File: src/rtl/wb_button_pkg.sv
// Shared types for the Wishbone debug-button device: address map and response kinds.
package wb_button_pkg;

  localparam int unsigned ADR_WIDTH = 3;

  typedef enum logic [ADR_WIDTH-1:0] {
    ADR_STATUS = 3'd0,
    ADR_EVENT  = 3'd1,
    ADR_LED    = 3'd2,
    ADR_COUNT  = 3'd3
  } reg_addr_e;

  typedef enum logic [1:0] {
    RSP_NONE = 2'd0,
    RSP_ACK  = 2'd1,
    RSP_ERR  = 2'd2
  } rsp_e;

endpackage

File: src/rtl/wb_button_device_if.sv
// Pipelined Wishbone link between the debug controller (master) and the button device (slave).
interface wb_button_device_if
  import wb_button_pkg::*;
#(
  parameter int unsigned DAT_WIDTH = 8
);

  logic                 cyc_i;
  logic                 stb_i;
  logic                 we_i;
  logic [ADR_WIDTH-1:0] adr_i;
  logic [DAT_WIDTH-1:0] dat_i;
  logic [DAT_WIDTH-1:0] dat_o;
  logic                 ack_o;
  logic                 err_o;
  logic                 rty_o;
  logic                 stall_o;

  modport master (
    output cyc_i, stb_i, we_i, adr_i, dat_i,
    input  dat_o, ack_o, err_o, rty_o, stall_o
  );

  modport slave (
    input  cyc_i, stb_i, we_i, adr_i, dat_i,
    output dat_o, ack_o, err_o, rty_o, stall_o
  );

endinterface

File: src/rtl/btn_conditioner.sv
// Two-flop synchroniser for raw buttons; optional per-bit debounce when WB_BTN_DEBOUNCE_EN is defined.
module btn_conditioner #(
`ifdef WB_BTN_DEBOUNCE_EN
  parameter int unsigned DEBOUNCE_CYCLES = 16,
`endif
  parameter int unsigned N_BTN = 4
) (
  input  logic             clk_i,
  input  logic             rst_i,
  input  logic [N_BTN-1:0] btn_i,
  output logic [N_BTN-1:0] lvl
);

  logic [N_BTN-1:0] sync1;
  logic [N_BTN-1:0] sync2;

  always_ff @(posedge clk_i) begin
    if (rst_i) begin
      sync1 <= '0;
      sync2 <= '0;
    end else begin
      sync1 <= btn_i;
      sync2 <= sync1;
    end
  end

`ifdef WB_BTN_DEBOUNCE_EN
  localparam int unsigned CNT_W = $clog2(DEBOUNCE_CYCLES + 1);
  localparam logic [CNT_W-1:0] CNT_LAST = CNT_W'(DEBOUNCE_CYCLES - 1);

  logic [CNT_W-1:0] cnt_q [N_BTN];
  logic [N_BTN-1:0] lvl_q;

  // Accept a new level only after it has differed for DEBOUNCE_CYCLES straight cycles
  always_ff @(posedge clk_i) begin
    if (rst_i) begin
      lvl_q <= '0;
      for (int i = 0; i < int'(N_BTN); i++) cnt_q[i] <= '0;
    end else begin
      for (int i = 0; i < int'(N_BTN); i++) begin
        if (sync2[i] == lvl_q[i]) begin
          cnt_q[i] <= '0;
        end else if (cnt_q[i] == CNT_LAST) begin
          lvl_q[i] <= sync2[i];
          cnt_q[i] <= '0;
        end else begin
          cnt_q[i] <= cnt_q[i] + CNT_W'(1);
        end
      end
    end
  end

  assign lvl = lvl_q;
`else
  assign lvl = sync2;
`endif

endmodule

File: src/rtl/wb_button_device.sv
// Wishbone responder exposing button level, sticky edge flags, edge count and an LED register.
// Build option: WB_BTN_DEBOUNCE_EN enables per-button debounce ahead of edge detection.
module wb_button_device
  import wb_button_pkg::*;
#(
  parameter int unsigned DAT_WIDTH = 8,
`ifdef WB_BTN_DEBOUNCE_EN
  parameter int unsigned DEBOUNCE_CYCLES = 16,
`endif
  parameter int unsigned N_BTN = 4
) (
  input  logic                 clk_i,
  input  logic                 rst_i,
  wb_button_device_if.slave    bus,
  input  logic [N_BTN-1:0]     btn_i,
  output logic [DAT_WIDTH-1:0] led_o
);

  localparam int unsigned SUM_W = DAT_WIDTH + 1;

  logic [N_BTN-1:0]     lvl;
  logic [N_BTN-1:0]     lvl_prev;
  logic [N_BTN-1:0]     edges;
  logic [N_BTN-1:0]     event_q, event_d, clr_mask;
  logic [DAT_WIDTH-1:0] count_q, count_d;
  logic [DAT_WIDTH-1:0] led_q, led_d;
  logic [DAT_WIDTH-1:0] rdata_q, rdata_d;
  logic [SUM_W-1:0]     count_sum;
  logic                 stall_q;
  logic                 accept;
  logic                 bad;
  logic                 ack;
  logic                 err;
  rsp_e                 rsp_q, rsp_d;

  btn_conditioner #(
`ifdef WB_BTN_DEBOUNCE_EN
    .DEBOUNCE_CYCLES(DEBOUNCE_CYCLES),
`endif
    .N_BTN(N_BTN)
  ) u_cond (
    .clk_i(clk_i),
    .rst_i(rst_i),
    .btn_i(btn_i),
    .lvl  (lvl)
  );

  always_ff @(posedge clk_i) begin
    if (rst_i) begin
      rsp_q    <= RSP_NONE;
      stall_q  <= 1'b0;
      rdata_q  <= '0;
      lvl_prev <= '0;
      event_q  <= '0;
      count_q  <= '0;
      led_q    <= '0;
    end else begin
      rsp_q    <= rsp_d;
      stall_q  <= accept & bus.we_i;
      rdata_q  <= rdata_d;
      lvl_prev <= lvl;
      event_q  <= event_d;
      count_q  <= count_d;
      led_q    <= led_d;
    end
  end

  // Request decode, register updates and next response
  always_comb begin
    rsp_d    = RSP_NONE;
    led_d    = led_q;
    clr_mask = '0;
    rdata_d  = '0;
    accept   = bus.cyc_i & bus.stb_i & ~stall_q;
    bad      = bus.adr_i[ADR_WIDTH-1] |
               (bus.we_i & ((bus.adr_i == ADR_STATUS) | (bus.adr_i == ADR_COUNT)));
    edges    = lvl & ~lvl_prev;

    if (accept) begin
      rsp_d = bad ? RSP_ERR : RSP_ACK;
      if (!bad && bus.we_i) begin
        case (bus.adr_i)
          ADR_EVENT: clr_mask = bus.dat_i[N_BTN-1:0];
          ADR_LED:   led_d    = bus.dat_i;
          default:   ;
        endcase
      end else if (!bad) begin
        case (bus.adr_i)
          ADR_STATUS: rdata_d = DAT_WIDTH'(lvl);
          ADR_EVENT:  rdata_d = DAT_WIDTH'(event_q);
          ADR_LED:    rdata_d = led_q;
          ADR_COUNT:  rdata_d = count_q;
          default:    rdata_d = '0;
        endcase
      end
    end

    // New edges take priority over a same-cycle clear
    event_d = (event_q & ~clr_mask) | edges;

    count_sum = {1'b0, count_q};
    for (int i = 0; i < int'(N_BTN); i++) begin
      count_sum = count_sum + SUM_W'(edges[i]);
    end
    count_d = count_sum[DAT_WIDTH] ? '1 : count_sum[DAT_WIDTH-1:0];
  end

  // A master dropping cyc_i abandons the pending termination
  assign ack         = (rsp_q == RSP_ACK) & bus.cyc_i;
  assign err         = (rsp_q == RSP_ERR) & bus.cyc_i;
  assign bus.ack_o   = ack;
  assign bus.err_o   = err;
  assign bus.dat_o   = ack ? rdata_q : '0;
  assign bus.rty_o   = 1'b0;
  assign bus.stall_o = stall_q;
  assign led_o       = led_q;

endmodule
File: src/flat_wrapper.sv
// flat-port wrapper written by rule: the top's interface ports become plain ports
module wb_button_device_flat import wb_button_pkg::*;
#(
  parameter int unsigned DAT_WIDTH = 8,

  parameter int unsigned N_BTN = 4
)
  (clk_i, rst_i, btn_i, led_o, bus_cyc_i, bus_stb_i, bus_we_i, bus_adr_i, bus_dat_i, bus_dat_o, bus_ack_o, bus_err_o, bus_rty_o, bus_stall_o);
  wb_button_device_if #(.DAT_WIDTH(DAT_WIDTH)) bus_i ();
  input  logic clk_i;
  input  logic rst_i;
  input  logic [N_BTN-1:0] btn_i;
  output logic [DAT_WIDTH-1:0] led_o;
  input wire logic [$bits(bus_i.cyc_i)-1:0] bus_cyc_i;
  input wire logic [$bits(bus_i.stb_i)-1:0] bus_stb_i;
  input wire logic [$bits(bus_i.we_i)-1:0] bus_we_i;
  input wire logic [$bits(bus_i.adr_i)-1:0] bus_adr_i;
  input wire logic [$bits(bus_i.dat_i)-1:0] bus_dat_i;
  output wire logic [$bits(bus_i.dat_o)-1:0] bus_dat_o;
  output wire logic [$bits(bus_i.ack_o)-1:0] bus_ack_o;
  output wire logic [$bits(bus_i.err_o)-1:0] bus_err_o;
  output wire logic [$bits(bus_i.rty_o)-1:0] bus_rty_o;
  output wire logic [$bits(bus_i.stall_o)-1:0] bus_stall_o;
  assign bus_i.cyc_i = bus_cyc_i;
  assign bus_i.stb_i = bus_stb_i;
  assign bus_i.we_i = bus_we_i;
  assign bus_i.adr_i = bus_adr_i;
  assign bus_i.dat_i = bus_dat_i;
  assign bus_dat_o = bus_i.dat_o;
  assign bus_ack_o = bus_i.ack_o;
  assign bus_err_o = bus_i.err_o;
  assign bus_rty_o = bus_i.rty_o;
  assign bus_stall_o = bus_i.stall_o;
  wb_button_device #(.DAT_WIDTH(DAT_WIDTH), .N_BTN(N_BTN)) u_core (.clk_i(clk_i), .rst_i(rst_i), .bus(bus_i), .btn_i(btn_i), .led_o(led_o));
endmodule
File: config.mk
export PLATFORM = ihp-sg13g2
export DESIGN_NAME = wb_button_device_flat
export DESIGN_NICKNAME = d
export VERILOG_FILES = /design/src/rtl/wb_button_pkg.sv /design/src/rtl/wb_button_device_if.sv /design/src/rtl/btn_conditioner.sv /design/src/rtl/wb_button_device.sv /design/src/flat_wrapper.sv
export SDC_FILE = /design/constraint.sdc
export NUM_CORES = 1
export LEC_CHECK = 0
export ABC_AREA = 1
export ABC_CLOCK_PERIOD_IN_PS = 1200
export BUFFER_PORTS_ARGS = -buffer_cell sg13g2_buf_4
export CORE_ASPECT_RATIO = 0.6
export CORE_MARGIN = 17
export CORE_UTILIZATION = 49
export CTS_CLUSTER_DIAMETER = 60
export DETAILED_ROUTE_END_ITERATION = 12
export GPL_TIMING_DRIVEN = 1
export HOLD_SLACK_MARGIN = 0.02
export PLACE_DENSITY = 0.8
export SYNTH_ARGS = -nofsm -noshare
export SYNTH_HDL_FRONTEND = slang
export SYNTH_SLANG_ARGS = --single-unit
File: constraint.sdc
create_clock -name clk_i -period 1.2 [get_ports clk_i]
set_input_delay 0.24 -clock clk_i [delete_from_list [all_inputs] [get_ports clk_i]]
set_output_delay 0.24 -clock clk_i [all_outputs]
set_load 0.005 [all_outputs]
File: ihp-sg13g2_excerpts/config.mk
# Excerpt of ihp-sg13g2/config.mk
# A value set with ?= is a default, which the design's own settings replace.
export DONT_USE_CELLS += \
sg13g2_lgcp_1 \
sg13g2_sighold \
sg13g2_slgcp_1 \
sg13g2_dfrbp_2
export IO_PLACER_V ?= Metal2
export IO_PLACER_H ?= Metal3
export CORE_MARGIN ?= 17.5
export PLACE_DENSITY ?= 0.65
export MIN_ROUTING_LAYER    ?= Metal2
export MAX_ROUTING_LAYER    ?= Metal5
File: ihp-sg13g2_excerpts/tech.lef
# Excerpt of ihp-sg13g2/lef/sg13g2_tech.lef
LAYER Metal1
  TYPE ROUTING ;
  DIRECTION HORIZONTAL ;
  PITCH 0.42 ;
  WIDTH 0.16 ;
END Metal1
LAYER Metal2
  TYPE ROUTING ;
  DIRECTION VERTICAL ;
  PITCH 0.48 ;
  WIDTH 0.20 ;
END Metal2
LAYER Metal3
  TYPE ROUTING ;
  DIRECTION HORIZONTAL ;
  PITCH 0.42 ;
  WIDTH 0.20 ;
END Metal3
LAYER Metal4
  TYPE ROUTING ;
  DIRECTION VERTICAL ;
  PITCH 0.48 ;
  WIDTH 0.20 ;
END Metal4
LAYER Metal5
  TYPE ROUTING ;
  DIRECTION HORIZONTAL ;
  PITCH 0.42 ;
  WIDTH 0.20 ;
END Metal5
# Excerpt of ihp-sg13g2/lef/sg13g2_stdcell.lef
SITE CoreSite
  CLASS CORE ;
  SIZE 0.48 BY 3.78 ;
END CoreSite
File: ihp-sg13g2_excerpts/setRC.tcl
# Excerpt of ihp-sg13g2/setRC.tcl
# Resistance in kohm and capacitance in pF, per um of wire. Final timing uses extracted values instead.
set_layer_rc -layer Metal2 -resistance 2.53519E-03 -capacitance 1.69121E-04
set_layer_rc -layer Metal3 -resistance 1.54329E-03 -capacitance 1.82832E-04
set_layer_rc -layer Metal4 -resistance 6.31424E-04 -capacitance 1.66454E-04
set_layer_rc -layer Metal5 -resistance 6.84051E-04 -capacitance 8.57431E-05
set_wire_rc -signal -resistance 2.07259E-03 -capacitance 1.73072E-04
set_wire_rc -clock -resistance 2.48603E-03 -capacitance 1.44812E-04
File: ihp-sg13g2_excerpts/cells.lib
/* An excerpt, not the whole library; the values are those that the flow read. Cells: for some kinds
   of gate, the type with the most total area after synthesis (run 1). It also covers part of the
   worst setup path after synthesis (run 1). Some of that path's arcs have their delay table, in
   full. Everything else is left out. */
/* ihp-sg13g2/lib/sg13g2_stdcell_typ_1p20V_25C.lib */
library (sg13g2_stdcell_typ_1p20V_25C) {
  delay_model : table_lookup;
  capacitive_load_unit (1,pf);
  leakage_power_unit : "1pW";
  time_unit : "1ns";
  voltage_unit : "1V";
  input_threshold_pct_fall : 50;
  input_threshold_pct_rise : 50;
  nom_temperature : 25;
  nom_voltage : 1.2;
  output_threshold_pct_fall : 50;
  output_threshold_pct_rise : 50;
  slew_lower_threshold_pct_fall : 20;
  slew_lower_threshold_pct_rise : 20;
  slew_upper_threshold_pct_fall : 80;
  slew_upper_threshold_pct_rise : 80;
  operating_conditions (sg13g2_stdcell_typ_1p20V_25C) {
    process : 1;
    temperature : 25;
    voltage : 1.2;
  }
  lu_table_template (TIMING_DELAY_7x7ds1) {
    variable_1 : input_net_transition;
    variable_2 : total_output_net_capacitance;
  }
  cell (sg13g2_a21oi_1) {
    area : 9.072;
    cell_leakage_power : 114.477;
    pin (Y) {
      direction : "output";
      function : "!((A1*A2)+B1)";
    }
    pin (A1) {
      direction : "input";
      capacitance : 0.00301392;
    }
    pin (A2) {
      direction : "input";
      capacitance : 0.00304949;
    }
    pin (B1) {
      direction : "input";
      capacitance : 0.00287829;
    }
  }
  cell (sg13g2_dfrbpq_1) {
    area : 48.9888;
    cell_leakage_power : 510.516;
    pin (Q) {
      direction : "output";
      function : "IQ";
      timing () {
        related_pin : "CLK";
        timing_sense : non_unate;
        timing_type : rising_edge;
        cell_rise (TIMING_DELAY_7x7ds1) {
          index_1 ("0.0186, 0.0966, 0.174, 0.3294, 0.6408, 1.263, 2.5074");
          index_2 ("0.001, 0.0234, 0.039, 0.0648, 0.108, 0.18, 0.3");
          values ( \
            "0.156312, 0.221556, 0.264872, 0.336742, 0.456284, 0.655461, 0.98727", \
            "0.193883, 0.259702, 0.303134, 0.374646, 0.494267, 0.693571, 1.02603", \
            "0.219552, 0.28525, 0.328671, 0.400172, 0.519756, 0.718981, 1.05283", \
            "0.258003, 0.323679, 0.367198, 0.438686, 0.558207, 0.75734, 1.0894", \
            "0.313349, 0.378983, 0.422406, 0.494019, 0.613563, 0.812697, 1.14462", \
            "0.389671, 0.455303, 0.498808, 0.570266, 0.689911, 0.889149, 1.22102", \
            "0.492522, 0.55849, 0.601935, 0.673454, 0.793027, 0.992345, 1.32417" \
          );
        }
      }
    }
    pin (CLK) {
      direction : "input";
      capacitance : 0.00276968;
    }
    pin (D) {
      direction : "input";
      capacitance : 0.00141962;
    }
    pin (RESET_B) {
      direction : "input";
      capacitance : 0.00508666;
    }
    ff (IQ,IQN) {
      clear : "RESET_B'";
      clocked_on : "CLK";
      next_state : "D";
    }
  }
  cell (sg13g2_inv_1) {
    area : 5.4432;
    cell_leakage_power : 63.0032;
    pin (Y) {
      direction : "output";
      function : "!(A)";
    }
    pin (A) {
      direction : "input";
      capacitance : 0.00286745;
    }
  }
  cell (sg13g2_nand2_2) {
    area : 10.8864;
    pin (Y) {
      direction : "output";
      function : "!(A*B)";
      timing () {
        related_pin : "A";
        timing_sense : negative_unate;
        timing_type : combinational;
        cell_fall (TIMING_DELAY_7x7ds1) {
          index_1 ("0.0186, 0.0966, 0.174, 0.3294, 0.6408, 1.263, 2.5074");
          index_2 ("0.001, 0.0468, 0.078, 0.1296, 0.216, 0.36, 0.6");
          values ( \
            "0.027759, 0.128487, 0.194985, 0.3049, 0.488909, 0.795165, 1.30555", \
            "0.0486642, 0.169885, 0.237191, 0.347275, 0.531201, 0.837848, 1.34838", \
            "0.0604594, 0.205843, 0.277278, 0.388975, 0.572965, 0.879277, 1.39052", \
            "0.0763355, 0.262417, 0.345925, 0.467489, 0.655471, 0.962134, 1.4726", \
            "0.099341, 0.346731, 0.452737, 0.598365, 0.809961, 1.12933, 1.64114", \
            "0.131764, 0.467953, 0.607116, 0.796369, 1.05556, 1.42464, 1.97195", \
            "0.178595, 0.631576, 0.82412, 1.07624, 1.41814, 1.88283, 2.53313" \
          );
        }
      }
    }
    pin (A) {
      direction : "input";
      capacitance : 0.00559162;
    }
    pin (B) {
      direction : "input";
      capacitance : 0.00571313;
    }
  }
  cell (sg13g2_nor2_2) {
    area : 10.8864;
    pin (Y) {
      direction : "output";
      function : "!(A+B)";
      timing () {
        related_pin : "B";
        timing_sense : negative_unate;
        timing_type : combinational;
        cell_rise (TIMING_DELAY_7x7ds1) {
          index_1 ("0.0186, 0.0966, 0.174, 0.3294, 0.6408, 1.263, 2.5074");
          index_2 ("0.001, 0.0234, 0.039, 0.0648, 0.108, 0.18, 0.3");
          values ( \
            "0.0310609, 0.0993172, 0.144975, 0.219761, 0.344584, 0.552478, 0.899323", \
            "0.0515849, 0.133242, 0.179925, 0.255235, 0.380412, 0.588677, 0.935714", \
            "0.062146, 0.161613, 0.212425, 0.289809, 0.415365, 0.623506, 0.970105", \
            "0.0767924, 0.204997, 0.266687, 0.354271, 0.486423, 0.696637, 1.04305", \
            "0.0960221, 0.26652, 0.346924, 0.456857, 0.612191, 0.839146, 1.19266", \
            "0.121341, 0.34647, 0.454533, 0.599503, 0.797765, 1.07213, 1.46405", \
            "0.153764, 0.45101, 0.594452, 0.790402, 1.05603, 1.41106, 1.90204" \
          );
        }
      }
    }
    pin (A) {
      direction : "input";
      capacitance : 0.00580332;
    }
    pin (B) {
      direction : "input";
      capacitance : 0.00560432;
    }
  }
  cell (sg13g2_nor2b_1) {
    area : 9.072;
    cell_leakage_power : 130.258;
    pin (Y) {
      direction : "output";
      function : "!(A+!B_N)";
    }
    pin (A) {
      direction : "input";
      capacitance : 0.00292348;
    }
    pin (B_N) {
      direction : "input";
      capacitance : 0.00226593;
    }
  }
  cell (sg13g2_o21ai_1) {
    area : 9.072;
    cell_leakage_power : 126.64;
    pin (Y) {
      direction : "output";
      function : "!((A1+A2)*B1)";
    }
    pin (A1) {
      direction : "input";
      capacitance : 0.00337155;
    }
    pin (A2) {
      direction : "input";
      capacitance : 0.0033406;
    }
    pin (B1) {
      direction : "input";
      capacitance : 0.00320963;
    }
  }
}
======== Yosys cells after proc, flatten, opt, wreduce, memory -nomap -nowiden ========
Cells that the tools add are included.
Widths: inputs -> output; s select.
storage, ports and cells
  flip-flop bits (word level) ............. 43
  latch bits .............................. 0
  memory bits (writable) .................. 0
  ROM bits ................................ 0
  word-level logic and storage cells ...... 46
  memories kept ........................... 0
cells by class
  add/subtract/negate cells ............... 4
  $mul .................................... 0
  div/mod/pow operators ................... 0
  $lt $le $gt $ge ......................... 0
  equal/unequal tests ..................... 5
  shift-type cells ........................ 0
  muxes and demuxes ....................... 7
  bitwise logic cells ..................... 15
  reduce and logical (&&, ||, !) cells .... 6
operator list
  operator            count
  $pmux 8 s4          1
  $add 9x1->9         3
  $mux 8              2
  $mux 4              3
  $add 8x1->9         1
  $and 4x4->4         2
  $not 4->4           2
  $and 1x1->1         6
  $eq 3x2->1 const B  2
  $or 4x4->4          1
  $reduce_or 4->1     1
  $eq 3x1->1 const B  1
  $logic_not 3->1     1
  $reduce_and 3->1    1
  $eq 2x1->1 const B  1
  $eq 2x2->1 const B  1
  $mux 2              1
  $not 1->1           2
  $or 1x1->1          2
  $reduce_or 2->1     1
  $logic_and 1x1->1   1
  $logic_not 1->1     1

======== Longest topological paths before layout ========
Gate-level depths: netlist (run 1).
  depth after elaboration ................. 11
  depth in mapped cells ................... 15

======== Hierarchy ========
Synthesis (run 1) repeated with hierarchy kept, for this count alone.
second synthesis, totals
  cells, all modules ...................... 219
  area, all modules ....................... 3584.8 µm²
modules (own cells, without submodules)
  module            instances  cells each  area an instance (µm²)  seq. area each (µm²)
  wb_button_device  1          194         3084.0                  1714.6
  btn_conditioner   1          25          500.8                   391.9

======== Worst setup path after synthesis (run 1) ========
Ideal clock, no wire load.
  kind .................................... flip-flop to flip-flop
  start point ............................. reg u_core.u_cond.sync2[0] (netlist: u_core.u_cond.lvl[0])
  end point ............................... reg u_core.count_q[6]
  setup time .............................. 0.119 ns
  data arrival time ....................... 1.124 ns
  required time ........................... 1.081 ns
  setup slack ............................. -0.042 ns
  cell stages (with the launch flop) ...... 13
  buffers on the path ..................... 0
  clock period less this slack ............ 1.242 ns
  cell sequence ........................... dfrbpq_1 nand3_1 inv_1 a21oi_2 xnor2_1 nor2b_2 nor2b_2 nor2_2 nand3_1 nor2_2 nand2_2 nor2_2 nor2_1
between the ends
  word-level cells in the longest chain between the ends .. 6
RTL lines
  element                   line                     RTL
  from (decl)               btn_conditioner.sv:15    logic [N_BTN-1:0] sync2;
  from (signal assigned)    btn_conditioner.sv:23    sync2 <= sync1;
  $and 4x4->4               wb_button_device.sv:77   edges = lvl & ~lvl_prev;
  $add 8x1->9               wb_button_device.sv:103  count_sum = count_sum + SUM_W'(edges[i]);
  $add 9x1->9 (3 in a row)  wb_button_device.sv:103
  $mux 8                    wb_button_device.sv:105  count_d = count_sum[DAT_WIDTH] ? '1 : count_sum[DAT_WIDTH-1:0];
  to (signal assigned)      wb_button_device.sv:63   count_q <= count_d;
  to (decl)                 wb_button_device.sv:25   logic [DAT_WIDTH-1:0] count_q, count_d;
No other way between the ends.
A chain may end at the register's enable or synchronous reset.

======== Final worst setup path (run 1) ========
Ends and elaborated chain as after synthesis.

======== Use of the excerpt's cells after synthesis (run 1) ========
cells by type
  library cell      count  area of all instances (µm²)
  dfrbpq_1          43     2106.5
  a21oi_1           24     217.7
  inv_1             32     174.2
  nor2b_1           19     172.4
  o21ai_1           14     127.0
  nand2_2           4      43.5
  nor2_2            4      43.5
  other types (19)  67     672.7
  total             207    3557.6

======== Worst setup path after synthesis (run 1), arc by arc ========
Ideal clock, no wire load.
launch
  kind .................................... flip-flop to flip-flop
  launch clock arrival .................... 0.0000 ns
arcs
  library cell  arc       transitions   input transition (ns)  output load (pF)  cell delay (ns)
  dfrbpq_1      CLK to Q  rise to rise  0.0000                 0.0145            0.1866
  nand3_1       B to Y    rise to fall  0.0690                 0.0086            0.1178
  inv_1         A to Y    fall to rise  0.0981                 0.0058            0.0588
  a21oi_2       B1 to Y   rise to fall  0.0469                 0.0073            0.0358
  xnor2_1       B to Y    fall to rise  0.0469                 0.0085            0.1032
  nor2b_2       B_N to Y  rise to rise  0.1047                 0.0058            0.1335
  nor2b_2       A to Y    rise to fall  0.0501                 0.0159            0.0496
  nor2_2        B to Y    fall to rise  0.0424                 0.0110            0.0697
  nand3_1       A to Y    rise to fall  0.0665                 0.0134            0.1391
  nor2_2        B to Y    fall to rise  0.1370                 0.0092            0.0904
  nand2_2       A to Y    rise to fall  0.0753                 0.0085            0.0619
  nor2_2        B to Y    fall to rise  0.0474                 0.0030            0.0452
  nor2_1        A to Y    rise to fall  0.0362                 0.0014            0.0322
end of the path
  data arrival time ....................... 1.1237 ns
  required time ........................... 1.0814 ns
  setup slack ............................. -0.0423 ns

==> metrics.md, run 1 <==
| Metric | Value |
|---|---|
| Post-CTS Hold Buffers | 0 |
| Antenna Nets Post-Route | 0 |
| Final core utilization | 0.727 |
| Register area share after synthesis | 0.592 |
| Max-fanout violation count | 0 |
| Metal4 WL post-DR | roughly 93 um |
| #FFs+latches synth | 43 |
| Metal2 WL | approximately 3 mm |
| Routability congestion estimate | ~0.51 |
| Root buf cell | buf_4 |
| Yosys warns | 1 |
| Die width | about 140 um |
| CP arrival | between 1 and 1.5 ns |
| Failing checks | setup timing |
| Area of the core | 6620 um^2 |
| Required time of the critical path | between 1 and 1.5 ns |
| Final HPWL DP | roughly 5.1 mm |
| TritonCTS Buffers | 9 |
| CP max FO | 3 |
| Final Total Pwr | approximately 0.0028 W |
| Tcrit/Tclk final | 1.11 |
| Skew-Pair Late Insertion Delay | ~0.24 ns |
| DRT Wirelength | between 6 and 7 mm |
| Fin nets | ~340 |
| Total congestion overflow | 0 |
| Outcome | finished, violations left |
| P_int | approximately 0.0024 W |
| Register-to-register setup slack | -0.13 ns |
| Switching Share | 0.155 |
| Largest net degree at the start of global routing | 9 |
| Clock Sinks | 43 |
| Highest clock rate | around 750 MHz |
| Hold path endpoint | u_core.u_cond.lvl[0]$_SDFF_PP0_ |
| Synth Cell Area | 3560 um^2 |
| Sequential share of power | 0.710 |
| Die Area | approximately 14000 um^2 |
| Switching pwr | between 0.0004 and 0.0005 W |
| ANT cells | 0 |
| # port buffers | 38 |
| Max-slew violations | 0 |
| Relative slew slack | 0.905 |
| RSZ-0062 raised after global routing | yes |
| Commonest non-fill, non-tap cell in the layout | buf_4 |
| Clk slew on worst S/H paths | 0.05 ns |
| Share of cells above drive strength 1 | 0.226 |
| Total global-route track usage | 0.0669 |
| Max IR drop VDD | around 6 mV |
| Area growth from synthesis to layout | 35.2% |
| Clk_skew | roughly 0.0073 ns |
| Hold Fails Final Rpt | 0 |
| Clk pwr share | 0.224 |
| Antenna violations before repair | 0 |
| Pre-CTS WS | -0.141 ns |
| Commonest cells after routing, fill and taps aside | 50 x buf_4, 43 x tiehi, 41 x dfrbpq_1, 37 x inv_1, 29 x buf_1 |
| Routed vias | between 1500 and 2000 |
| Part of the power in combinational logic | 0.066 |
| Critical R2R Capture | u_core.count_q[6]$_SDFF_PP0_ |
| IO Pins | 40 |
| Leakage | around 140 nW |
| FF-to-FF Start | u_core.u_cond.lvl[0]$_SDFF_PP0_ |
| Maximum clock path buffer count | 2 |
| Worst slew pin tran | ~0.24 ns |
| Routed wl Metal3 | roughly 3.1 mm |
| Crit Path Category | register to register |
| Post-synthesis cell count | between 200 and 250 |
| Drt initial violations | 134 |
| Starting Density | 0.538 |
| DRC violation count after routing | 0 |
| H-tree level count | 3 |
| WL/cell | around 19 um |
| Startpoint types | register |
| Maximum Capacitance Violations | 0 |
| Worst Setup End Kind | register |
| TritonCTS clock tree | done |
| Final Setup Violations | 8 |
| Power Density | 584 nW/um^2 |
| First-pass DRT Iterations | 4 |
| Die H | around 100 um |
| First-pass GRT wire length | between 10 and 15 mm |
| Vias in the first global route | 1762 |
| Post-synth cell types | 26 |
| Hold Startpoint | rst_i |
| Hold path cells | 2 |
| Setup ws final | -0.129 ns |
| Vias per inst | between 4 and 5 |
| Tap cells | 0 |
| Syn Area/Cell | between 15 and 20 um^2 |
| Min-Delay Path Class | input port to register |
| Final min period | roughly 1.3 ns |
| Rows | 16 |
| Worst-case reg-to-reg path depth | 13 |
==> per-layer routing <==
| layer | up-vias | global-route usage | part of all wire |
|---|---|---|---|
| Metal1 | 902 | - | - |
| Metal2 | 663 | 0.157 | 0.49 |
| Metal3 | 22 | 0.117 | 0.50 |
| Metal4 | 0 | 0 | 0.015 |
| Metal5 | - | 0 | 0 |
==> critical path, cell delays in order, from the launching register on <==
cell and delay (ns):
dfrbpq_2 0.21, nand3_1 0.12, nand2_1 0.08, nand2_2 0.07, nand3_1 0.07, a21oi_2 0.08
nor2b_2 0.06, nor2b_2 0.05, nor2_2 0.06, nand3_1 0.15, nor2_2 0.11, nand2_2 0.07
nor2_2 0.05, nor2_1 0.03
==> synth_stat cells <==
cell / count / share of area
xor2_1: 1 / 0.0041
nor2_2: 4 / 0.012
nand4_1: 1 / 0.0031
dfrbpq_1: 43 / 0.59
inv_4: 2 / 0.0061
o21ai_1: 14 / 0.036
nand2_1: 3 / 0.0061
nand2_2: 4 / 0.012
a21oi_1: 24 / 0.061
tielo: 1 / 0.0020
nor4_2: 1 / 0.0061
a22oi_1: 12 / 0.037
nand2b_1: 3 / 0.0077
tiehi: 1 / 0.0020
nor2_1: 11 / 0.022
nor3_1: 4 / 0.010
nor4_1: 2 / 0.0061
nand3_1: 6 / 0.015
nor2b_1: 19 / 0.048
a21oi_2: 3 / 0.012
nor3_2: 1 / 0.0046
nor2b_2: 2 / 0.0071
inv_1: 32 / 0.049
and2_1: 1 / 0.0026
xnor2_1: 5 / 0.020
buf_1: 7 / 0.014
==> power by group through the flow <==
stage | clock [W] | combinational (W) | sequential [W]
final | 0.000630 | 0.000185 | 0.00199
after global routing | 0.000700 | 0.000209 | 0.00199
after CTS | 0.000647 | 0.000179 | 0.00199
after detailed placement | 0 | 0.000177 | 0.00202
after global placement | 0 | 0.000172 | 0.00202
after floorplan | 0 | 0.0000998 | 0.00201
==> flip-flops by register name (all words and copies together), names as in the netlist <==
name                 count
u_core.bus.stall_o       1
u_core.count_q           8
u_core.event_q           4
u_core.led_o             8
u_core.lvl_prev          4
u_core.rdata_q           8
u_core.rsp_q             2
u_core.u_cond.lvl        4
u_core.u_cond.sync1      4
==> per-stage QoR <==
| stage | area, um^2 | cells | setup TNS [ns] | hold slack, ns |
|---|---|---|---|---|
| CTS | 4790 | 327 | -0.810 | 0.147 |
| detailed placement | 4600 | 309 | -0.924 | 0.251 |
| global route | 4810 | 327 | -1.85 | 0.127 |
| finish | 4810 | 327 | -0.808 | 0.153 |
| global placement | 4600 | 309 | -0.108 | 0.250 |
| floorplan | 3860 | 249 | -0.102 | 0.246 |
==> area by class of cell <==
| class | count | area, um^2 |
|---|---|---|
| Sequential cell | 43 | 2110 |
| Clock inverter | 5 | 27.2 |
| Clock buffer | 11 | 145 |
| Multi-Input combinational cell | 121 | 1210 |
| Fill cell | 311 | 1810 |
| Inverter | 34 | 196 |
| Timing Repair Buffer | 69 | 800 |
| Tie cell | 44 | 319 |
==> kinds of logic after synthesis <==
logic type | Yosys count | synth area share
AND/OR/NAND/NOR | 62 | 0.164
XOR/XNOR | 6 | 0.0245
AO/OA/AOI/OAI | 53 | 0.146
other | 2 | 0.00408
flip-flops | 43 | 0.592
buffers and inverters | 41 | 0.0694
==> worst max-delay path by stage <==
stage	start	to	slack [ns]	cells after the start
6_report	u_core.u_cond.lvl[0]$_SDFF_PP0_	u_core.count_q[6]$_SDFF_PP0_	-0.13	13
5_1_grt	u_core.lvl_prev[0]$_SDFF_PP0_	u_core.count_q[6]$_SDFF_PP0_	-0.28	14
4_1_cts	u_core.u_cond.lvl[0]$_SDFF_PP0_	u_core.count_q[6]$_SDFF_PP0_	-0.13	13
3_5_place_dp	u_core.u_cond.lvl[0]$_SDFF_PP0_	u_core.count_q[6]$_SDFF_PP0_	-0.14	13
3_3_place_gp	u_core.u_cond.lvl[0]$_SDFF_PP0_	u_core.count_q[7]$_SDFF_PP0_	-0.04	12
2_1_floorplan	u_core.lvl_prev[0]$_SDFF_PP0_	u_core.count_q[6]$_SDFF_PP0_	-0.03	13
==> repair_timing <==
action | in CTS | in global routing
setup endpoints to repair | 8 | 11
pin swaps | 5 | 3
setup buffers | 2 | 0
gates resized for setup | 1 | 5
(Power assumes the default switching activity.)
==> run 2, diff against run 1 <==
--- a/config.mk
+++ b/config.mk
@@ -7,15 +7,17 @@
 export LEC_CHECK = 0
 export ABC_AREA = 1
 export ABC_CLOCK_PERIOD_IN_PS = 1200
-export BUFFER_PORTS_ARGS = -buffer_cell sg13g2_buf_4
+export CELL_PAD_IN_SITES_DETAIL_PLACEMENT = 2
+export CELL_PAD_IN_SITES_GLOBAL_PLACEMENT = 2
 export CORE_ASPECT_RATIO = 0.6
 export CORE_MARGIN = 17
-export CORE_UTILIZATION = 49
+export CORE_UTILIZATION = 36
 export CTS_CLUSTER_DIAMETER = 60
 export DETAILED_ROUTE_END_ITERATION = 12
+export DONT_BUFFER_PORTS = 1
 export GPL_TIMING_DRIVEN = 1
 export HOLD_SLACK_MARGIN = 0.02
-export PLACE_DENSITY = 0.8
+export PLACE_DENSITY = 0.79
 export SYNTH_ARGS = -nofsm -noshare
 export SYNTH_HDL_FRONTEND = slang
 export SYNTH_SLANG_ARGS = --single-unit
==> run 2 against run 1 <==
Net effect:
- the flow still finishes with violations (setup timing)
- clock power down 2%
- maximum frequency is 2.2% lower
- utilization down 26 points
- power is 1.8% lower
- routed wire length rose by 16%
- largest power group unchanged
==> metrics.md, run 2 (synthesis gave the netlist of run 1 again) <==
| Metric | Value |
|---|---|
| Tap cells | 0 (unchanged) |
| Skew-Pair Late Insertion Delay | 0.23 ns (was 0.24 ns) |
| Min-Delay Path Class | input port to register (unchanged) |
| Tcrit/Tclk final | 1.13 (was 1.11) |
| Outcome | finished, violations left (unchanged) |
| Final Setup Violations | 8 (unchanged) |
| Commonest cells after routing, fill and taps aside | 43 x tiehi, 39 x dfrbpq_1, 37 x inv_1, 24 x buf_1, 20 x a21oi_1 (was 50 x buf_4, 43 x tiehi, 41 x dfrbpq_1, 37 x inv_1, 29 x buf_1) |
| Smallest hold slack | 0.0554 ns (was 0.153 ns) |
| Total global-route track usage | 0.0590 (was 0.0669) |
| Startpoint types | register (unchanged) |
| Antenna violations before repair | 0 (unchanged) |
| Total congestion overflow | 0 (unchanged) |
| Routed vias | 1489 (was 1587) |
| Die width | 162 um (was 144 um) |
| Relative slew slack | 0.849 (was 0.905) |
| ANT cells | 0 (unchanged) |
| Max-slew violations | 0 (unchanged) |
| Area growth from synthesis to layout | 19.0% (was 35.2%) |
| Post-CTS Hold Buffers | 0 (unchanged) |
| Setup ws final | -0.159 ns (was -0.129 ns) |
| Failing checks | setup timing (unchanged) |
| Commonest non-fill, non-tap cell in the layout | tiehi (was buf_4) |
| Worst-case reg-to-reg path depth | 14 (was 13) |
| Final min period | 1.36 ns (was 1.33 ns) |
| DRT Wirelength | 7.28 mm (was 6.29 mm) |
| IO Pins | 40 (unchanged) |
| CP arrival | 1.47 ns (was 1.45 ns) |
| Fin nets | 302 (was 342) |
| Root buf cell | buf_4 (unchanged) |
| RSZ-0062 raised after global routing | yes (unchanged) |
| Crit Path Category | register to register (unchanged) |
| Max IR drop VDD | 11.6 mV (was 5.97 mV) |
| Hold path cells | 1 (was 2) |
| Worst slew pin tran | 0.378 ns (was 0.238 ns) |
| Area of the core | 9170 um^2 (was 6620 um^2) |
| Clock Sinks | 43 (unchanged) |
| Largest net degree at the start of global routing | 26 (was 9) |
| Die Area | 18000 um^2 (was 14400 um^2) |
| Hold Fails Final Rpt | 0 (unchanged) |
| Required time of the critical path | 1.31 ns (was 1.32 ns) |
| TritonCTS clock tree | done (unchanged) |
| Antenna Nets Post-Route | 0 (unchanged) |
| Drt initial violations | 68 (was 134) |
| WL/cell | 25.5 um (was 19.2 um) |
| Maximum clock path buffer count | 2 (unchanged) |
| Worst Setup End Kind | register (unchanged) |
| # port buffers | 0 (was 38) |
| Leakage | 311 nW (was 141 nW) |
| H-tree level count | 3 (unchanged) |
| Maximum Capacitance Violations | 0 (unchanged) |
| TritonCTS Buffers | 9 (unchanged) |
| DRC violation count after routing | 0 (unchanged) |
| Pre-CTS WS | -0.169 ns (was -0.141 ns) |
| Die H | 111 um (was 100 um) |
| Rows | 19 (was 16) |
| Share of cells above drive strength 1 | 0.137 (was 0.226) |
| First-pass DRT Iterations | 4 (unchanged) |
| CP max FO | 3 (unchanged) |
| Power Density | 651 nW/um^2 (was 584 nW/um^2) |
| Vias per inst | 5.22 (was 4.85) |
| Highest clock rate | 736 MHz (was 752 MHz) |
| Max-fanout violation count | 0 (unchanged) |
| Starting Density | 0.388 (was 0.538) |
| Clk_skew | 0.00626 ns (was 0.00731 ns) |
| Final HPWL DP | 5.70 mm (was 5.08 mm) |
| Vias in the first global route | 1672 (was 1762) |
| First-pass GRT wire length | 11.6 mm (was 10.5 mm) |
| Clk slew on worst S/H paths | 0.05 ns (about the same) |
| Routability congestion estimate | 0.456 (was 0.506) |
run 2: layout make-up:
class                           count  area [um^2]
Sequential cell                    43         2110
Inverter                           34          196
Fill cell                         618         4940
Clock buffer                        9          131
Tie cell                           44          319
Clock inverter                      5         27.2
Timing Repair Buffer               29          236
Multi-Input combinational cell    121         1210
run 2: path summary, 6_finish.rpt:
| kind | start | endpoint | slack, ns |
|---|---|---|---|
| max | u_core.u_cond.lvl[2]$_SDFF_PP0_ | u_core.count_q[4]$_SDFF_PP0_ | -0.16 |
| min | rst_i | u_core.count_q[1]$_SDFF_PP0_ | 0.06 |
| max reg2reg | u_core.u_cond.lvl[2]$_SDFF_PP0_ | u_core.count_q[4]$_SDFF_PP0_ | -0.16 |
| min reg2reg | u_core.u_cond.sync1[2]$_SDFF_PP0_ | u_core.u_cond.lvl[2]$_SDFF_PP0_ | 0.26 |
run 2: repair_timing:
| action | in CTS | in global routing |
|---|---|---|
| endpoints found under the setup margin | 8 | 8 |
| setup buffers | 5 | 3 |
| pin swaps | 8 | 3 |
| resized for setup | 7 | 0 |
run 2: report_power, final:
| part | switching (W) | total (W) | internal [W] |
|---|---|---|---|
| Sequential | 0.0000157 | 0.00200 | 0.00198 |
| Combinational | 0.0000859 | 0.000143 | 0.0000573 |
| Clock | 0.000330 | 0.000618 | 0.000288 |
run 2: metrics by stage:
step	instances	TNS (ns)	util	power, W	cell area (um^2)
after global placement	264	-0.228	0.435	0.00214	3990
after floorplan	249	-0.102	-	0.00211	3860
after global routing	285	-2.08	0.462	0.00285	4230
after detailed placement	264	-0.977	0.435	0.00215	3990
after CTS	283	-0.958	0.460	0.00278	4220
final	285	-1.05	0.462	0.00276	4230
run 2: routing by layer:
metal,up-vias,track usage,wire (um)
Metal3,11,0.0977,3420
Metal4,0,0,41
Metal1,822,-,-
Metal2,656,0.144,3820
Metal5,-,0,0
run 2: critical path: stages (launching register included):
cell and delay [ns]:
dfrbpq_2 0.21, inv_4 0.03, nor2_2 0.08, inv_1 0.07, nand3_1 0.08, nand3_1 0.14, a21oi_2 0.10, nor2b_2 0.05
nor2b_2 0.09, nor2_2 0.05, nand3_1 0.04, buf_4 0.10, buf_1 0.07, nand2b_1 0.06, a21oi_1 0.07
==> run 3, diff against run 2 <==
--- a/config.mk
+++ b/config.mk
@@ -6,18 +6,18 @@
 export NUM_CORES = 1
 export LEC_CHECK = 0
 export ABC_AREA = 1
-export ABC_CLOCK_PERIOD_IN_PS = 1200
+export ABC_CLOCK_PERIOD_IN_PS = 1600
 export CELL_PAD_IN_SITES_DETAIL_PLACEMENT = 2
 export CELL_PAD_IN_SITES_GLOBAL_PLACEMENT = 2
 export CORE_ASPECT_RATIO = 0.6
 export CORE_MARGIN = 17
-export CORE_UTILIZATION = 36
+export CORE_UTILIZATION = 43
 export CTS_CLUSTER_DIAMETER = 60
 export DETAILED_ROUTE_END_ITERATION = 12
 export DONT_BUFFER_PORTS = 1
 export GPL_TIMING_DRIVEN = 1
-export HOLD_SLACK_MARGIN = 0.02
-export PLACE_DENSITY = 0.79
+export HOLD_SLACK_MARGIN = 0.08
+export PLACE_DENSITY = 0.88
 export SYNTH_ARGS = -nofsm -noshare
 export SYNTH_HDL_FRONTEND = slang
 export SYNTH_SLANG_ARGS = --single-unit
==> constraint.sdc (replaced) <==
create_clock -name clk_i -period 1.6 [get_ports clk_i]
set_input_delay 0.32 -clock clk_i [delete_from_list [all_inputs] [get_ports clk_i]]
set_output_delay 0.32 -clock clk_i [all_outputs]
set_load 0.005 [all_outputs]
==> run 3 against run 2 <==
Net effect:
- the flow now finishes without violations
- sequential cell count did not move
- via count down 5.2%
- non-clock buffer count is 19 lower
- highest routed layer is now Metal5
- largest cell class unchanged
==> metrics.md, run 3 (synthesis gave the netlist of run 1 again) <==
| Metric | Value |
|---|---|
| Leakage | 250 nW (was 311 nW) |
| Antenna Nets Post-Route | 0 (unchanged) |
| Starting Density | 0.446 (was 0.388) |
| Worst slew pin tran | 0.402 ns (was 0.378 ns) |
| Drt initial violations | 30 (was 68) |
| Relative slew slack | 0.840 (was 0.849) |
| Final Setup Violations | 0 (was 8) |
| Root buf cell | buf_4 (unchanged) |
| Die Area | 15800 um^2 (was 18000 um^2) |
| Metal4 WL post-DR | 21 um (was 41 um) |
| Maximum clock path buffer count | 2 (unchanged) |
| Worst path max stage delay | 0.21 ns (about the same) |
| Tcrit/Tclk final | 0.909 (was 1.13) |
| Highest clock rate | 687 MHz (was 736 MHz) |
| Fin nets | 283 (was 302) |
| Min-Delay Path Class | input port to register (unchanged) |
| Antenna violations before repair | 0 (unchanged) |
| Crit Path Category | register to register (unchanged) |
| Maximum Capacitance Violations | 0 (unchanged) |
| Fin Setup TNS | 0 ns (was -1.05 ns) |
| Non-Filler Instances | 266 (was 285) |
| CP max FO | 3 (unchanged) |
| Slowest CP cell | dfrbpq_1 (was dfrbpq_2) |
| Clock Sinks | 43 (unchanged) |
| Commonest cells after routing, fill and taps aside | 43 x tiehi, 42 x dfrbpq_1, 37 x inv_1, 24 x a21oi_1, 19 x nor2b_1 (was 43 x tiehi, 39 x dfrbpq_1, 37 x inv_1, 24 x buf_1, 20 x a21oi_1) |
| Clk slew on worst S/H paths | 0.05 ns (about the same) |
| Worst Setup End Kind | register (unchanged) |
| Setup ws final | 0.145 ns (was -0.159 ns) |
| # port buffers | 0 (unchanged) |
| Die width | 151 um (was 162 um) |
| Tap cells | 0 (unchanged) |
| Max-slew violations | 0 (unchanged) |
| Most common cell on crit path | nor2_2 (was nand3_1) |
| Largest net degree at the start of global routing | 26 (unchanged) |
| Area of the core | 7970 um^2 (was 9170 um^2) |
| Smallest hold slack | 0.140 ns (was 0.0554 ns) |
| Dpl cells | 251 (was 264) |
| WL/cell | 25.0 um (was 25.5 um) |
| Share of cells above drive strength 1 | 0.102 (was 0.137) |
| Vias per inst | 5.30 (was 5.22) |
| Final min period | 1.45 ns (was 1.36 ns) |
| Total congestion overflow | 0 (unchanged) |
| Clk_skew | 0.00573 ns (was 0.00626 ns) |
| H-tree level count | 3 (unchanged) |
| Final core utilization | 0.508 (was 0.462) |
| Commonest non-fill, non-tap cell in the layout | tiehi (unchanged) |
| CP top delay family | simple AND/OR/NAND/NOR gates (unchanged) |
| IO Pins | 40 (unchanged) |
| ANT cells | 0 (unchanged) |
| Worst Path Buf+Inv | 1 (was 4) |
| Power Density | 505 nW/um^2 (was 651 nW/um^2) |
| Max-fanout violation count | 0 (unchanged) |
| Area growth from synthesis to layout | 13.7% (was 19.0%) |
| Total global-route track usage | 0.0619 (was 0.0590) |
| DRC violation count after routing | 0 (unchanged) |
| Routed wl Metal3 | 3.21 mm (was 3.42 mm) |
| First-pass DRT Iterations | 4 (unchanged) |
| Routability congestion estimate | 0.493 (was 0.456) |
| Outcome | finished, final reports clean (was finished, violations left) |
| Routed vias | 1411 (was 1489) |
| TritonCTS clock tree | done (unchanged) |
| CP arrival | 1.57 ns (was 1.47 ns) |
| Vias in the first global route | 1595 (was 1672) |
| CP cell instances | nand3_1 > inv_1 > a21oi_2 > xnor2_1 > nor2b_2 > nor2b_2 > nor2_2 > nand3_1 > nor2_2 > nand2_2 > nor2_2 > nor2_1 (was inv_4 > nor2_2 > inv_1 > nand3_1 > nand3_1 > a21oi_2 > nor2b_2 > nor2b_2 > nor2_2 > nand3_1 > buf_4 > buf_1 > nand2b_1 > a21oi_1) |
| Startpoint types | register (unchanged) |
| Hold Fails Final Rpt | 0 (unchanged) |
| Metal2 WL | 3.40 mm (was 3.82 mm) |
| Rows | 18 (was 19) |
| First-pass GRT wire length | 10.5 mm (was 11.6 mm) |
| Skew-Pair Late Insertion Delay | 0.23 ns (about the same) |
| Required time of the critical path | 1.72 ns (was 1.31 ns) |
| Die H | 104 um (was 111 um) |
| RSZ-0062 raised after global routing | no (was yes) |
| DRT Wirelength | 6.65 mm (was 7.28 mm) |
| Final HPWL DP | 5.38 mm (was 5.70 mm) |
| TritonCTS Buffers | 9 (unchanged) |
| Pre-CTS WS | 0.138 ns (was -0.169 ns) |
| Max IR drop VDD | 9.41 mV (was 11.6 mV) |
-- run 3: cell count changes in the layout (fill, tap and decap cells not counted) --
cell / delta
dfrbpq_1: +3
dfrbpq_2: -3
buf_4: -3
buf_1: -14
a21oi_1: +4
buf_2: -2
a21oi_2: -4
-- run 3: worst paths after layout --
path                                     endpoint  cells after the start  slack, ns                              start
setup / recovery     u_core.count_q[6]$_SDFF_PP0_                     12       0.15       u_core.count_q[0]$_SDFF_PP0_
hold / removal       u_core.event_q[0]$_SDFF_PP0_                      1       0.14                              rst_i
setup reg to reg     u_core.count_q[6]$_SDFF_PP0_                     12       0.15       u_core.count_q[0]$_SDFF_PP0_
hold reg to reg   u_core.u_cond.lvl[0]$_SDFF_PP0_                      1       0.26  u_core.u_cond.sync1[0]$_SDFF_PP0_
-- run 3: layout make-up --
class | instances | area [um^2]
Inverter | 34 | 196
Timing Repair Buffer | 10 | 72.6
Sequential cell | 43 | 2110
Clock buffer | 9 | 131
Tie cell | 44 | 319
Clock inverter | 5 | 27.2
Fill cell | 518 | 3920
Multi-Input combinational cell | 121 | 1190
-- run 3: where the power goes --
part | switching, W | internal [W] | total (W)
combinational | 0.0000562 | 0.0000324 | 0.0000887
sequential | 0.0000123 | 0.00148 | 0.00150
clock | 0.000240 | 0.000216 | 0.000456
-- run 3: worst register-to-register path, stage delays in order (launching register included) --
cell	delay, ns
dfrbpq_1	0.21
nand3_1	0.15
inv_1	0.07
a21oi_2	0.04
xnor2_1	0.13
nor2b_2	0.15
nor2b_2	0.06
nor2_2	0.10
nand3_1	0.18
nor2_2	0.11
nand2_2	0.07
nor2_2	0.05
nor2_1	0.04
-- run 3: metal layers --
layer   vias to the layer above  GRT usage  share of wire
Metal1                      781          -              -
Metal3                        7      0.109           0.48
Metal2                      620      0.143           0.51
Metal4                        3          0         0.0032
Metal5                        -          0         0.0023
-- run 3: per-stage QoR --
stage	power, W	cell area, um^2
after floorplan	0.00159	3860
after global placement	0.00160	3880
after detailed placement	0.00160	3880
after CTS	0.00206	4040
after global routing	0.00212	4040
final	0.00204	4040
-- run 3: timing repair --
action                     in CTS  in global routing
hold buffers                    0                  0
gates resized for setup         0                  1
setup endpoints to repair       0                  2
setup buffers                   0                  1
